--- src/rtl/clock_divider_multi_pkg.sv ---
// Shared types, defaults and helpers for the multi-channel clock divider.
package clkdiv_pkg;

  localparam int unsigned CNT_W_DEF       = 32;
  localparam int unsigned RESET_RATIO_DEF = 2;
  localparam int unsigned MAX_CNT_W       = 64;

  typedef logic [CNT_W_DEF-1:0] ratio_t;

  typedef enum logic [1:0] {
    ST_IDLE = 2'd0,
    ST_RUN  = 2'd1,
    ST_HALT = 2'd2
  } ch_state_e;

  // High-phase length ceil(R/2), one bit wider so R = all-ones cannot overflow.
  function automatic logic [MAX_CNT_W:0] halfperiod(input logic [MAX_CNT_W-1:0] r);
    logic [MAX_CNT_W:0] r_ext;
    r_ext = {1'b0, r};
    return (r_ext + (MAX_CNT_W+1)'(1)) >> 1;
  endfunction

endpackage

--- src/rtl/clock_divider_multi_if.sv ---
// Control/status bundle between the divider and its user.
interface clock_divider_multi_if #(
  parameter int unsigned NUM_CH = 4,
  parameter int unsigned CNT_W  = 32
);
  logic [NUM_CH-1:0]       enable;
  logic [NUM_CH*CNT_W-1:0] ratio_in;
  logic [NUM_CH-1:0]       ratio_load;
  logic                    sync;
  logic [NUM_CH-1:0]       clk_out;
  logic [NUM_CH-1:0]       tick;
  logic [NUM_CH-1:0]       ratio_err;

  modport master (
    output enable, ratio_in, ratio_load, sync,
    input  clk_out, tick, ratio_err
  );

  modport slave (
    input  enable, ratio_in, ratio_load, sync,
    output clk_out, tick, ratio_err
  );
endinterface

--- src/rtl/clock_divider_multi_channel.sv ---
// One divider channel: counter, pending/active ratio and registered outputs.
module clock_divider_channel
  import clkdiv_pkg::*;
#(
  parameter int unsigned CNT_W       = CNT_W_DEF,
  parameter int unsigned RESET_RATIO = RESET_RATIO_DEF
) (
  input  logic             clk_in,
  input  logic             reset_n,
  input  logic             enable,
  input  logic [CNT_W-1:0] ratio_in,
  input  logic             ratio_load,
  input  logic             sync,
  output logic             clk_out,
  output logic             tick,
  output logic             ratio_err
);

  ch_state_e          state;
  logic [CNT_W-1:0]   count;
  logic [CNT_W-1:0]   ratio;
  logic [CNT_W-1:0]   pending_ratio;
  logic               pending;

  logic               wrap;
  logic               apply;
  logic [CNT_W-1:0]   count_next;
  logic [CNT_W-1:0]   ratio_eff;
  logic [MAX_CNT_W:0] half;

  always_comb begin
    wrap       = (count == ratio - CNT_W'(1)) || sync;
    count_next = wrap ? '0 : count + CNT_W'(1);
    // A pending ratio lands only at a period boundary of a running channel,
    // or immediately when the channel is idle or halted.
    apply      = pending && ((state != ST_RUN) || (enable && wrap));
    ratio_eff  = apply ? pending_ratio : ratio;
    half       = halfperiod(MAX_CNT_W'(ratio_eff));
  end

  always_ff @(posedge clk_in) begin
    if (!reset_n) begin
      state         <= ST_IDLE;
      count         <= '0;
      ratio         <= CNT_W'(RESET_RATIO);
      pending_ratio <= '0;
      pending       <= 1'b0;
      clk_out       <= 1'b0;
      tick          <= 1'b0;
      ratio_err     <= 1'b0;
    end else begin
      if (ratio_load) begin
        pending_ratio <= ratio_in;
        pending       <= 1'b1;
      end else if (apply) begin
        pending <= 1'b0;
      end

      ratio <= ratio_eff;

      if (ratio_eff == '0) begin
        state     <= ST_HALT;
        count     <= '0;
        clk_out   <= 1'b0;
        tick      <= 1'b0;
        ratio_err <= 1'b1;
      end else begin
        ratio_err <= 1'b0;
        case (state)
          ST_RUN: begin
            if (enable) begin
              count   <= count_next;
              clk_out <= ((MAX_CNT_W+1)'(count_next) < half);
              tick    <= (count_next == '0);
            end else begin
              tick <= 1'b0;
            end
          end
          default: begin
            if (enable) begin
              state   <= ST_RUN;
              count   <= '0;
              clk_out <= 1'b1;
              tick    <= 1'b1;
            end else begin
              state <= ST_IDLE;
              tick  <= 1'b0;
            end
          end
        endcase
      end
    end
  end

endmodule

--- src/rtl/clock_divider_multi.sv ---
// Multi-channel programmable clock divider: slices the bus and fans out sync.
module clock_divider_multi
  import clkdiv_pkg::*;
#(
  parameter int unsigned NUM_CH      = 4,
  parameter int unsigned CNT_W       = CNT_W_DEF,
  parameter int unsigned RESET_RATIO = RESET_RATIO_DEF
) (
  input logic                   clk_in,
  input logic                   reset_n,
  clock_divider_multi_if.slave  bus
);

  for (genvar i = 0; i < NUM_CH; i++) begin : g_ch
    clock_divider_channel #(
      .CNT_W       (CNT_W),
      .RESET_RATIO (RESET_RATIO)
    ) u_ch (
      .clk_in     (clk_in),
      .reset_n    (reset_n),
      .enable     (bus.enable[i]),
      .ratio_in   (bus.ratio_in[i*CNT_W +: CNT_W]),
      .ratio_load (bus.ratio_load[i]),
      .sync       (bus.sync),
      .clk_out    (bus.clk_out[i]),
      .tick       (bus.tick[i]),
      .ratio_err  (bus.ratio_err[i])
    );
  end

endmodule

--- src/flat_wrapper.sv ---
// flat-port wrapper written by rule: the top's interface ports become plain ports
module clock_divider_multi_flat import clkdiv_pkg::*;
#(
  parameter int unsigned NUM_CH      = 4,
  parameter int unsigned CNT_W       = CNT_W_DEF,
  parameter int unsigned RESET_RATIO = RESET_RATIO_DEF
)
  (clk_in, reset_n, bus_enable, bus_ratio_in, bus_ratio_load, bus_sync, bus_clk_out, bus_tick, bus_ratio_err);
  clock_divider_multi_if #(.NUM_CH(NUM_CH), .CNT_W(CNT_W)) bus_i ();
  input logic clk_in;
  input logic reset_n;
  input wire logic [$bits(bus_i.enable)-1:0] bus_enable;
  input wire logic [$bits(bus_i.ratio_in)-1:0] bus_ratio_in;
  input wire logic [$bits(bus_i.ratio_load)-1:0] bus_ratio_load;
  input wire logic [$bits(bus_i.sync)-1:0] bus_sync;
  output wire logic [$bits(bus_i.clk_out)-1:0] bus_clk_out;
  output wire logic [$bits(bus_i.tick)-1:0] bus_tick;
  output wire logic [$bits(bus_i.ratio_err)-1:0] bus_ratio_err;
  assign bus_i.enable = bus_enable;
  assign bus_i.ratio_in = bus_ratio_in;
  assign bus_i.ratio_load = bus_ratio_load;
  assign bus_i.sync = bus_sync;
  assign bus_clk_out = bus_i.clk_out;
  assign bus_tick = bus_i.tick;
  assign bus_ratio_err = bus_i.ratio_err;
  clock_divider_multi #(.NUM_CH(NUM_CH), .CNT_W(CNT_W), .RESET_RATIO(RESET_RATIO)) u_core (.clk_in(clk_in), .reset_n(reset_n), .bus(bus_i));
endmodule
--- config.mk ---
export PLATFORM = asap7
export DESIGN_NAME = clock_divider_multi_flat
export DESIGN_NICKNAME = d
export VERILOG_FILES = /design/src/rtl/clock_divider_multi_pkg.sv /design/src/rtl/clock_divider_multi_if.sv /design/src/rtl/clock_divider_multi_channel.sv /design/src/rtl/clock_divider_multi.sv /design/src/flat_wrapper.sv
export SDC_FILE = /design/constraint.sdc
export NUM_CORES = 1
export LEC_CHECK = 0
export ABC_AREA = 1
export BUFFER_PORTS_ARGS = -buffer_cell BUFx2_ASAP7_75t_R
export CAP_MARGIN = 20
export CORE_MARGIN = 1
export CORE_UTILIZATION = 37
export CORNER = BC
export DETAILED_ROUTE_END_ITERATION = 8
export GPL_TIMING_DRIVEN = 0
export PLACE_DENSITY = 0.66
export RECOVER_POWER = 50
export SYNTH_ARGS = -nofsm -noshare
export SYNTH_HDL_FRONTEND = slang
export SYNTH_HIERARCHICAL = 1
export SYNTH_MINIMUM_KEEP_SIZE = 0
export SYNTH_SLANG_ARGS = --single-unit
--- constraint.sdc ---
# times in ps, capacitances in fF
create_clock -name clk_in -period 675 [get_ports clk_in]
set_input_delay 101.25 -clock clk_in [delete_from_list [all_inputs] [get_ports clk_in]]
set_output_delay 101.25 -clock clk_in [all_outputs]
set_load 1 [all_outputs]
# Word-level counts from Yosys, hierarchy flattened
# Cells that the tools add are included.
# W data, S select, Z words.
# classes
n_addsub,12
order_cmp,4
bitwise,1
n_reduce_logical,32
n_eq_ne,16
muxes,68
# op_table
operator,n
$mux W32,20
$logic_not A32 Y1,8
$add A32 B1 Y33 const B,4
$add A32 B1 Y32 const B,4
$eq A32 B32 Y1,4
$lt A32 B32 Y1,4
$sub A32 B1 Y32 const B,4
$mux W1,40
$mux W2,8
$eq A2 B1 Y1 const B,4
$logic_and A1 B1 Y1,8
$logic_or A1 B1 Y1,8
$ne A2 B1 Y1 const B,4
$ne A2 B2 Y1 const B,4
$reduce_bool A2 Y1,4
$reduce_or A2 Y1,4
$not A1 Y1,1
# totals
word_cells,169
reg_bits,408
in_bits,139
out_inout_bits,12

# Depth between registers and ports, before layout
# Gate-level depths: netlist (run 1).
# depth
depth_word,11
depth_mapped,34
mapped_depth_nobuf,33

# Hierarchy
# Netlist (run 1), hierarchy kept.
# modules_own_cells
mod,instances,cells_per_inst,area_per_inst_um2,seq_area_each_um2
clock_divider_channel at u_core.g_ch[0].u_ch ...,3,1167,137.037,29.743
clock_divider_channel at u_core.g_ch[3].u_ch,1,1331,150.757,29.743

# Worst setup path before layout (run 1)
# OpenSTA, ideal clock, no wires.
# synth_timing
kind,flip-flop to flip-flop
from,register u_core.g_ch[0].u_ch.ratio[0]
to,register u_core.g_ch[0].u_ch.clk_out
n_path_buf,1
t_required_ps,660.1
setup_time_ps,14.9
stages_incl_launch_ff,31
synth_period_minus_slack_ps,541.9
arrival_time_ps,527.0
setup_slack_ps,133.1
path_cell_list,DFFHQNx1 > NAND2x2 > NOR2x2 > NAND2x2 > NOR2x2 > XOR2x2 > NOR2x1 > NAND3x1 > NOR2x1 > NAND2x1 > NOR2x1 > AOI21x1 > OAI21x1 > BUFx6f > NAND3x1 > NAND2x1 > NAND2x1 > NOR2x2 > NAND2x1 > NOR2x2 > NAND2x1 > OAI21x1 > NAND2x1 > XOR2x2 > NAND2x1 > NOR2x1 > NAND2x1 > NOR2x1 > NAND2x1 > NAND2x1 > AOI21x1
# synth_between
elab_chain_len,11
word_cells_on_any_way,14
classes_between,add/sub (2); order compare (1); eq/ne (1); mux (4); reduce/logical (6)
# synth_lines
item,line,text
from (decl),clock_divider_multi_channel.sv:21,logic [CNT_W-1:0] ratio;
from (signal assigned),clock_divider_multi_channel.sv:45,ratio <= CNT_W'(RESET_RATIO);
from (signal assigned),clock_divider_multi_channel.sv:59,ratio <= ratio_eff;
$sub A32 B1 Y32,clock_divider_multi_channel.sv:32,wrap = (count == ratio - CNT_W'(1)) || sync;
$eq A32 B32 Y1,clock_divider_multi_channel.sv:32,
$logic_or A1 B1 Y1,clock_divider_multi_channel.sv:32,
$logic_and A1 B1 Y1,clock_divider_multi_channel.sv:36,apply = pending && ((state != ST_RUN) || (enable && wrap));
$logic_or A1 B1 Y1,clock_divider_multi_channel.sv:36,
$logic_and A1 B1 Y1,clock_divider_multi_channel.sv:36,
$mux W32,clock_divider_multi_channel.sv:37,ratio_eff = apply ? pending_ratio : ratio;
$add A32 B1 Y33,clock_divider_multi_pkg.sv:20,return (r_ext + (MAX_CNT_W+1)'(1)) >> 1;
$lt A32 B32 Y1,clock_divider_multi_channel.sv:73,clk_out <= ((MAX_CNT_W+1)'(count_next) < half);
$mux W1,clock_divider_multi_channel.sv:71,if (enable) begin
$mux W1,clock_divider_multi_channel.sv:69,case (state)
to (signal assigned),clock_divider_multi_channel.sv:73,
to (decl),clock_divider_multi_channel.sv:14,"output logic clk_out,"
# Several ways; a longest one is shown, not always the timed one. The select of a mux whose other input is x is not followed.
# A chain may end at the register's enable or synchronous reset.

# Final worst setup path (run 1)
# layout_timing
from,register u_core.g_ch[3].u_ch.ratio[1]
to,register u_core.g_ch[3].u_ch.clk_out
# layout_between
elab_chain_len,11
word_cells_on_any_way,14
classes_between,add/sub (2); order compare (1); eq/ne (1); mux (4); reduce/logical (6)
# layout_lines
item,line
from (decl),clock_divider_multi_channel.sv:21
from (signal assigned),clock_divider_multi_channel.sv:45
from (signal assigned),clock_divider_multi_channel.sv:59
$sub A32 B1 Y32,clock_divider_multi_channel.sv:32
$eq A32 B32 Y1,clock_divider_multi_channel.sv:32
$logic_or A1 B1 Y1,clock_divider_multi_channel.sv:32
$logic_and A1 B1 Y1,clock_divider_multi_channel.sv:36
$logic_or A1 B1 Y1,clock_divider_multi_channel.sv:36
$logic_and A1 B1 Y1,clock_divider_multi_channel.sv:36
$mux W32,clock_divider_multi_channel.sv:37
$add A32 B1 Y33,clock_divider_multi_pkg.sv:20
$lt A32 B32 Y1,clock_divider_multi_channel.sv:73
$mux W1,clock_divider_multi_channel.sv:71
$mux W1,clock_divider_multi_channel.sv:69
to (signal assigned),clock_divider_multi_channel.sv:73
to (decl),clock_divider_multi_channel.sv:14
# Several ways; a longest one is shown, not always the timed one. The select of a mux whose other input is x is not followed.

==> results.md, run 1 <==
* Largest fanout on the critical path at 10
* Setup violators final at 0
* Mapped Nets at 4,971
* First-pass GRT wire length at 19,300 um
* Num CTS Buffers at 25
* Number of sinks on the clock net at 408
* Antenna diode count at 0
* Top post-synthesis cells by area: DFFHQNx1 21%, NAND2x1 11%, NOR2x1 10%
* Max Fclk at 1560 MHz
* Syn Area/Cell at 0.116 sq um
* WL final at 12,800 um
* H-tree Lvls at 1
* Post-detail-place hpwl at 10,800 um
* Setup Buffers After CTS at 0
* Net Sw Power at 923 uW
* Max_slew headroom at 0.692
* Die Y at 41.0 um
* Initial detailed-routing violation count at 631
* CP max stage cell: NOR2x1
* Worst path arrival time at 710 ps
* Final #Nets at 5,144
* Total Routing Usage GR at 0.0908
* Fin worst setup slack at 35.8 ps
* Sequential area share after synthesis at 0.212
* Die area at 0.00168 sq mm
* Req. time, crit path at 746 ps
* R2R setup slack at 36 ps
* Clock Latency Late Sink at 84 ps
* Vias at 38.7k
* Crit-path max cell delay at 52 ps
* Routed M2 length at 5580 um
* Post-synth top area cell: DFFHQNx1
* Fin. Hold Viols at 0
* Clock Path Buffers at 3
* Dominant cell by count in the synthesized netlist: NAND2x1
* Synth-to-Final Area Change at 5.70%
* Number of buffers added on ports at 146
* Detailed Routing Iterations Pass 1 at 4
* Top_reg_cell synth: DFFHQNx1
* Final Skew at 14.9 ps
* Post-synth top cells: 685 x NAND2x1, 670 x INVx1, 649 x NOR2x1
* Seq pwr share at 0.378
* Peak VDD IR at 2570 uV
* Synthesized flop and latch total at 408
* Die W at 41.0 um
* Max-cap violation count at 0
* Critical path's most frequent cell: NAND2x1
* Post_cts resized at 0
* Async set-reset flop share out of synthesis at 0
* Worst r2r src: u_core/g_ch[3].u_ch/ratio[1]
* Max Slew Vio Count at 0
* Cell count after synthesis at 4,832
* Number of nets with antenna violations after routing at 0
* Worst Setup SP: u_core/g_ch[3].u_ch/ratio[1]
* Placer congestion estimate at 0.598
* Share of layout cells above drive strength 1 at 0.286
* Setup_tns at 0 ps
* Largest net degree at the start of global routing at 26
* Critical path class: reg2reg
* Post-route minimum period at 639 ps
* Rows at 144
* Vias in the first global route at 35.0k
* CP endpoint kind: flop
* Power Dens Cells at 4450 mW/mm^2
* Status: completed
* Yosys warning total at 37
* Post-Place Setup Slack at 51.6 ps
* Hold Buf Count CTS at 0
* Sw frac at 0.349
* Combinational cell fraction of total power at 0.310
* Initial Utilization at 0.371
* Routed vias/inst at 7.18
* Lkg Pwr at 0.399 uW
* Gr ovfl total at 0
* RSZ-0062 raised after global routing: no
* Routed len/inst at 2.38 um
* Root Driver: BUFx8
* I/O pins at 151
* Clk pwr share at 0.312
* Clock-pin slew on the worst setup and hold paths at 16 ps
* Final worst-path cycle share at 0.947
* DRC Markers at 0
* Post-synthesis cell area at 562 sq um
* Hold Path Class: in2reg
* Synth top area share at 0.212
* CTS tree: built
* Hold path start: bus_ratio_in[1]
* M4 WL at 1060 um
* Startpoint Class: flop
* Worst Tran Pin Value at 98.5 ps
* Core area at 0.00151 sq mm
* M3 Wirelength at 5990 um
* Internal at 1720 uW
* Distinct cells, synth at 41
[power by group through the flow]
stage | clock [uW] | sequential [uW] | combinational (uW)
detailed placement | 0 | 1030 | 823
CTS | 837 | 1000 | 825
global route | 865 | 1000 | 855
floorplan | 0 | 1020 | 724
finish | 826 | 999 | 819
global placement | 0 | 1030 | 818
[registers in the layout, indices dropped and copies added (netlist names)]
register                        flops
u_core/g_ch.u_ch/pending_ratio    128
u_core/g_ch.u_ch/ratio_err          4
u_core/g_ch.u_ch/ratio            128
u_core/g_ch.u_ch/tick               4
u_core/g_ch.u_ch/count            128
u_core/g_ch.u_ch/clk_out            4
u_core/g_ch.u_ch/pending            4
u_core/g_ch.u_ch/state              8
[path summary, 6_finish.rpt]
kind,end,cells past startpoint
max reg2reg,u_core/g_ch[3].u_ch/clk_out,29
min reg2reg,u_core/g_ch[2].u_ch/ratio[22],2
max,u_core/g_ch[3].u_ch/clk_out,29
min,u_core/g_ch[0].u_ch/pending_ratio[1],2
[cell type report]
cell class	instances	area [sq um]
fill	7302	920
clock inverter	11	2.29
inverter	681	29.9
tap	361	10.5
multi-input combinational	3587	398
clock buffer	33	10.0
sequential	408	119
timing repair buffer	146	10.6
buffer	156	13.2
[kinds of logic (layout without fill, tap and decap cells)]
group	after synthesis	after routing	share of synthesized area
simple gates	2357	2357	0.435
compound gates	884	884	0.178
buf+inv	837	1027	0.0769
flops	408	408	0.212
xor+xnor	335	335	0.0960
fa+ha+maj	11	11	0.00257
[metrics by stage]
step	instances	utilization	area, sq um	hold slack (ps)	total power [uW]
2_1_floorplan	4832	-	562	44.0	1740
3_3_place_gp	5339	0.385	583	47.0	1850
3_5_place_dp	5339	0.385	583	47.4	1850
4_1_cts	5383	0.393	595	10.7	2660
5_1_grt	5383	0.392	594	20.4	2720
6_report	5383	0.392	594	29.5	2640
[worst max-delay path: cells and delay by family, from the launching register on]
kind / cells / cell delay (ps)
and+or+nand+nor: 23 / 424
AOI/OAI and AO/OA: 3 / 56
xor gates and xnor gates: 2 / 51
DFF: 1 / 50
buffers and inverters: 1 / 24
[placed cells by master (no fill, tap or decap), drive strengths merged, types with 6 or more instances in the layout]
cell / synthesis / final
NAND2: 828 / 828
NOR2: 727 / 727
INV: 681 / 687
DFFHQN: 408 / 408
BUF: 156 / 335
AND2: 313 / 313
OAI21: 291 / 291
XOR2: 267 / 267
NAND3: 192 / 192
AOI21: 151 / 151
OA21: 131 / 131
AO21: 125 / 125
AND3: 124 / 124
AO22: 106 / 106
XNOR2: 68 / 68
OR3: 52 / 52
OA211: 50 / 50
NOR3: 49 / 49
AND4: 36 / 36
OR4: 18 / 18
OAI22: 18 / 18
MAJ: 11 / 11
AND5: 8 / 8
OR2: 6 / 6
[per-layer routing]
metal / GRT usage / vias up / share of wire
M1: - / 15600 / -
M2: 0.234 / 21300 / 0.44
M3: 0.179 / 1687 / 0.47
M4: 0.0181 / 130 / 0.083
M5: 0.00912 / 0 / 0.015
M6: 0 / 0 / 0
M7: 0 / - / 0
Power figures use the tool's default switching activity.
==> run 2: changes to the inputs <==
==> constraint.sdc (replaced) <==
# times in ps, capacitances in fF
create_clock -name clk_in -period 780 [get_ports clk_in]
set_input_delay 117 -clock clk_in [delete_from_list [all_inputs] [get_ports clk_in]]
set_output_delay 117 -clock clk_in [all_outputs]
set_load 1 [all_outputs]
==> results.md, run 2 (synthesis gave the netlist of run 1 again) <==
* Status: completed
* Hold Path Class: in2reg
* Seq pwr share at 0.379
* Power Dens Cells at 3850 mW/mm^2
* Worst Hold Path EP: u_core/g_ch[0].u_ch/pending_ratio[1]
* Net Sw Power at 796 uW
* Setup violators final at 0
* Setup_tns at 0 ps
* Worst path arrival time at 757 ps
* RSZ-0062 raised after global routing: no
* Vias in the first global route at 35.0k
* Startpoint Class: flop
* Req. time, crit path at 851 ps
* Overall Power at 2280 uW
* Core area at 0.00151 sq mm
* Reg2Reg Capture Point: u_core/g_ch[1].u_ch/clk_out
* Number of nets with antenna violations after routing at 0
* H-tree Lvls at 1
* I/O pins at 151
* WL final at 12,800 um
* Clock Latency Late Sink at 83 ps
* Internal at 1490 uW
* Worst Setup SP: u_core/g_ch[1].u_ch/ratio[0]
* Max Fclk at 1460 MHz
* Worst Tran Pin Value at 97.1 ps
* DRC Markers at 0
* Clock-pin slew on the worst setup and hold paths at 16 ps
* CTS tree: built
* Placer congestion estimate at 0.598
* Post-detail-place hpwl at 10,800 um
* Critical path class: reg2reg
* Die area at 0.00168 sq mm
* Worst path top cell family by delay: simple AND/OR/NAND/NOR gates
* Die Y at 41.0 um
* R2R cell count at 27
* Number of sinks on the clock net at 408
* Max-cap violation count at 0
* Worst r2r src: u_core/g_ch[1].u_ch/ratio[0]
* Buffers & Inverters on Critical Path at 1
* Vias at 38.6k
* Hold Buf Count CTS at 0
* Max Slew Vio Count at 0
* Initial detailed-routing violation count at 627
* Peak VDD IR at 2220 uV
* Hold path start: bus_ratio_in[1]
* Routing usage on M2 at 0.234
* Post-route minimum period at 686 ps
* Clock Path Buffers at 3
* Final #Nets at 5,144
* Most frequent cells in the layout: 712 x NAND2x1, 670 x INVx1, 654 x NOR2x1, 408 x DFFHQNx1, 313 x AND2x2
* Final Skew at 14.4 ps
* Combinational cell fraction of total power at 0.308
* Num CTS Buffers at 25
* Routed len/inst at 2.37 um
* Initial Utilization at 0.371
* Largest fanout on the critical path at 8
* Biggest regs: u_core/g_ch.u_ch/count (128), u_core/g_ch.u_ch/pending_ratio (128), u_core/g_ch.u_ch/ratio (128)
* Grt M3 use at 0.179
* Routed vias/inst at 7.16
* Final worst-path cycle share at 0.880
* Setup Buffers After CTS at 0
* Share of layout cells above drive strength 1 at 0.284
* Lkg Pwr at 0.397 uW
* Commonest non-fill, non-tap cell in the layout: NAND2x1
* Rows at 144
* Die W at 41.0 um
* Most used routing layer: M2
* Largest net degree at the start of global routing at 26
* First-pass GRT wire length at 19,300 um
* Final-layout fill cell count at 7,320
* Detailed Routing Iterations Pass 1 at 4
* Max_slew headroom at 0.697
* Routing usage on M4 at 0.0181
* Crit-path max cell delay at 56 ps
* Synth-to-Final Area Change at 5.41%
* Hold path depth at 2
* R2R setup slack at 94 ps
* Gr ovfl total at 0
* Fin. Hold Viols at 0
* Clk pwr share at 0.313
* Root Driver: BUFx8
* CP endpoint kind: flop
* Number of buffers added on ports at 146
* Total Routing Usage GR at 0.0908
* Antenna diode count at 0
* CP max stage cell: NAND2x1
* Post_cts resized at 0
* Sw frac at 0.349
run 2: cell types whose count changed in the layout (fill, tap and decap cells not counted):
cell	before	now
NOR2x1	653	654
BUFx6f	9	6
BUFx2	278	285
BUFx12f	5	1
NAND2x1	702	712
NAND2x2	126	116
NOR2x2	74	73
run 2: layout make-up:
cell class | count | area (sq um) | area share
flip-flops and latches | 408 | 119 | 0.201
clock buffers | 33 | 10.0 | 0.0169
plain buffers | 156 | 12.3 | 0.0207
inverters | 681 | 29.9 | 0.0506
multi-input cells | 3587 | 398 | 0.671
well taps | 361 | 10.5 | 0.0178
repair buffers | 146 | 10.6 | 0.0180
clock inverters | 11 | 2.29 | 0.00386
run 2: how the worst max path moves through the flow:
| stage | slack (ps) | cells after the start | end |
|---|---|---|---|
| final | 94 | 27 | u_core/g_ch[1].u_ch/clk_out |
| after global routing | 70 | 29 | u_core/g_ch[1].u_ch/clk_out |
| after CTS | 155 | 29 | u_core/g_ch[1].u_ch/clk_out |
| after detailed placement | 157 | 29 | u_core/g_ch[1].u_ch/clk_out |
| after global placement | 159 | 29 | u_core/g_ch[1].u_ch/clk_out |
| after floorplan | 238 | 30 | u_core/g_ch[0].u_ch/clk_out |
run 2: power groups by stage:
stage / Combinational, uW / Clock [uW] / Sequential, uW
2_1_floorplan: 627 / 0 / 883
3_3_place_gp: 708 / 0 / 891
3_5_place_dp: 712 / 0 / 891
4_1_cts: 714 / 724 / 866
5_1_grt: 735 / 748 / 865
6_report: 704 / 714 / 865
run 2: metal layers:
metal / wire length [um] / vias to the layer above / part of all wire
M1: - / 15600 / -
M3: 5960 / 1713 / 0.47
M4: 1050 / 134 / 0.082
M5: 197 / 0 / 0.015
M7: 0 / - / 0
M2: 5570 / 21100 / 0.44
M6: 0 / 0 / 0
run 2: metrics by stage:
step	setup WS [ps]	util	hold slack, ps	cells	cell area [sq um]
2_1_floorplan	238	-	44.0	4832	562
3_3_place_gp	159	0.385	47.0	5339	583
3_5_place_dp	157	0.385	47.4	5339	583
4_1_cts	155	0.393	26.4	5383	595
5_1_grt	69.6	0.391	36.1	5383	592
6_report	93.9	0.391	45.4	5383	592
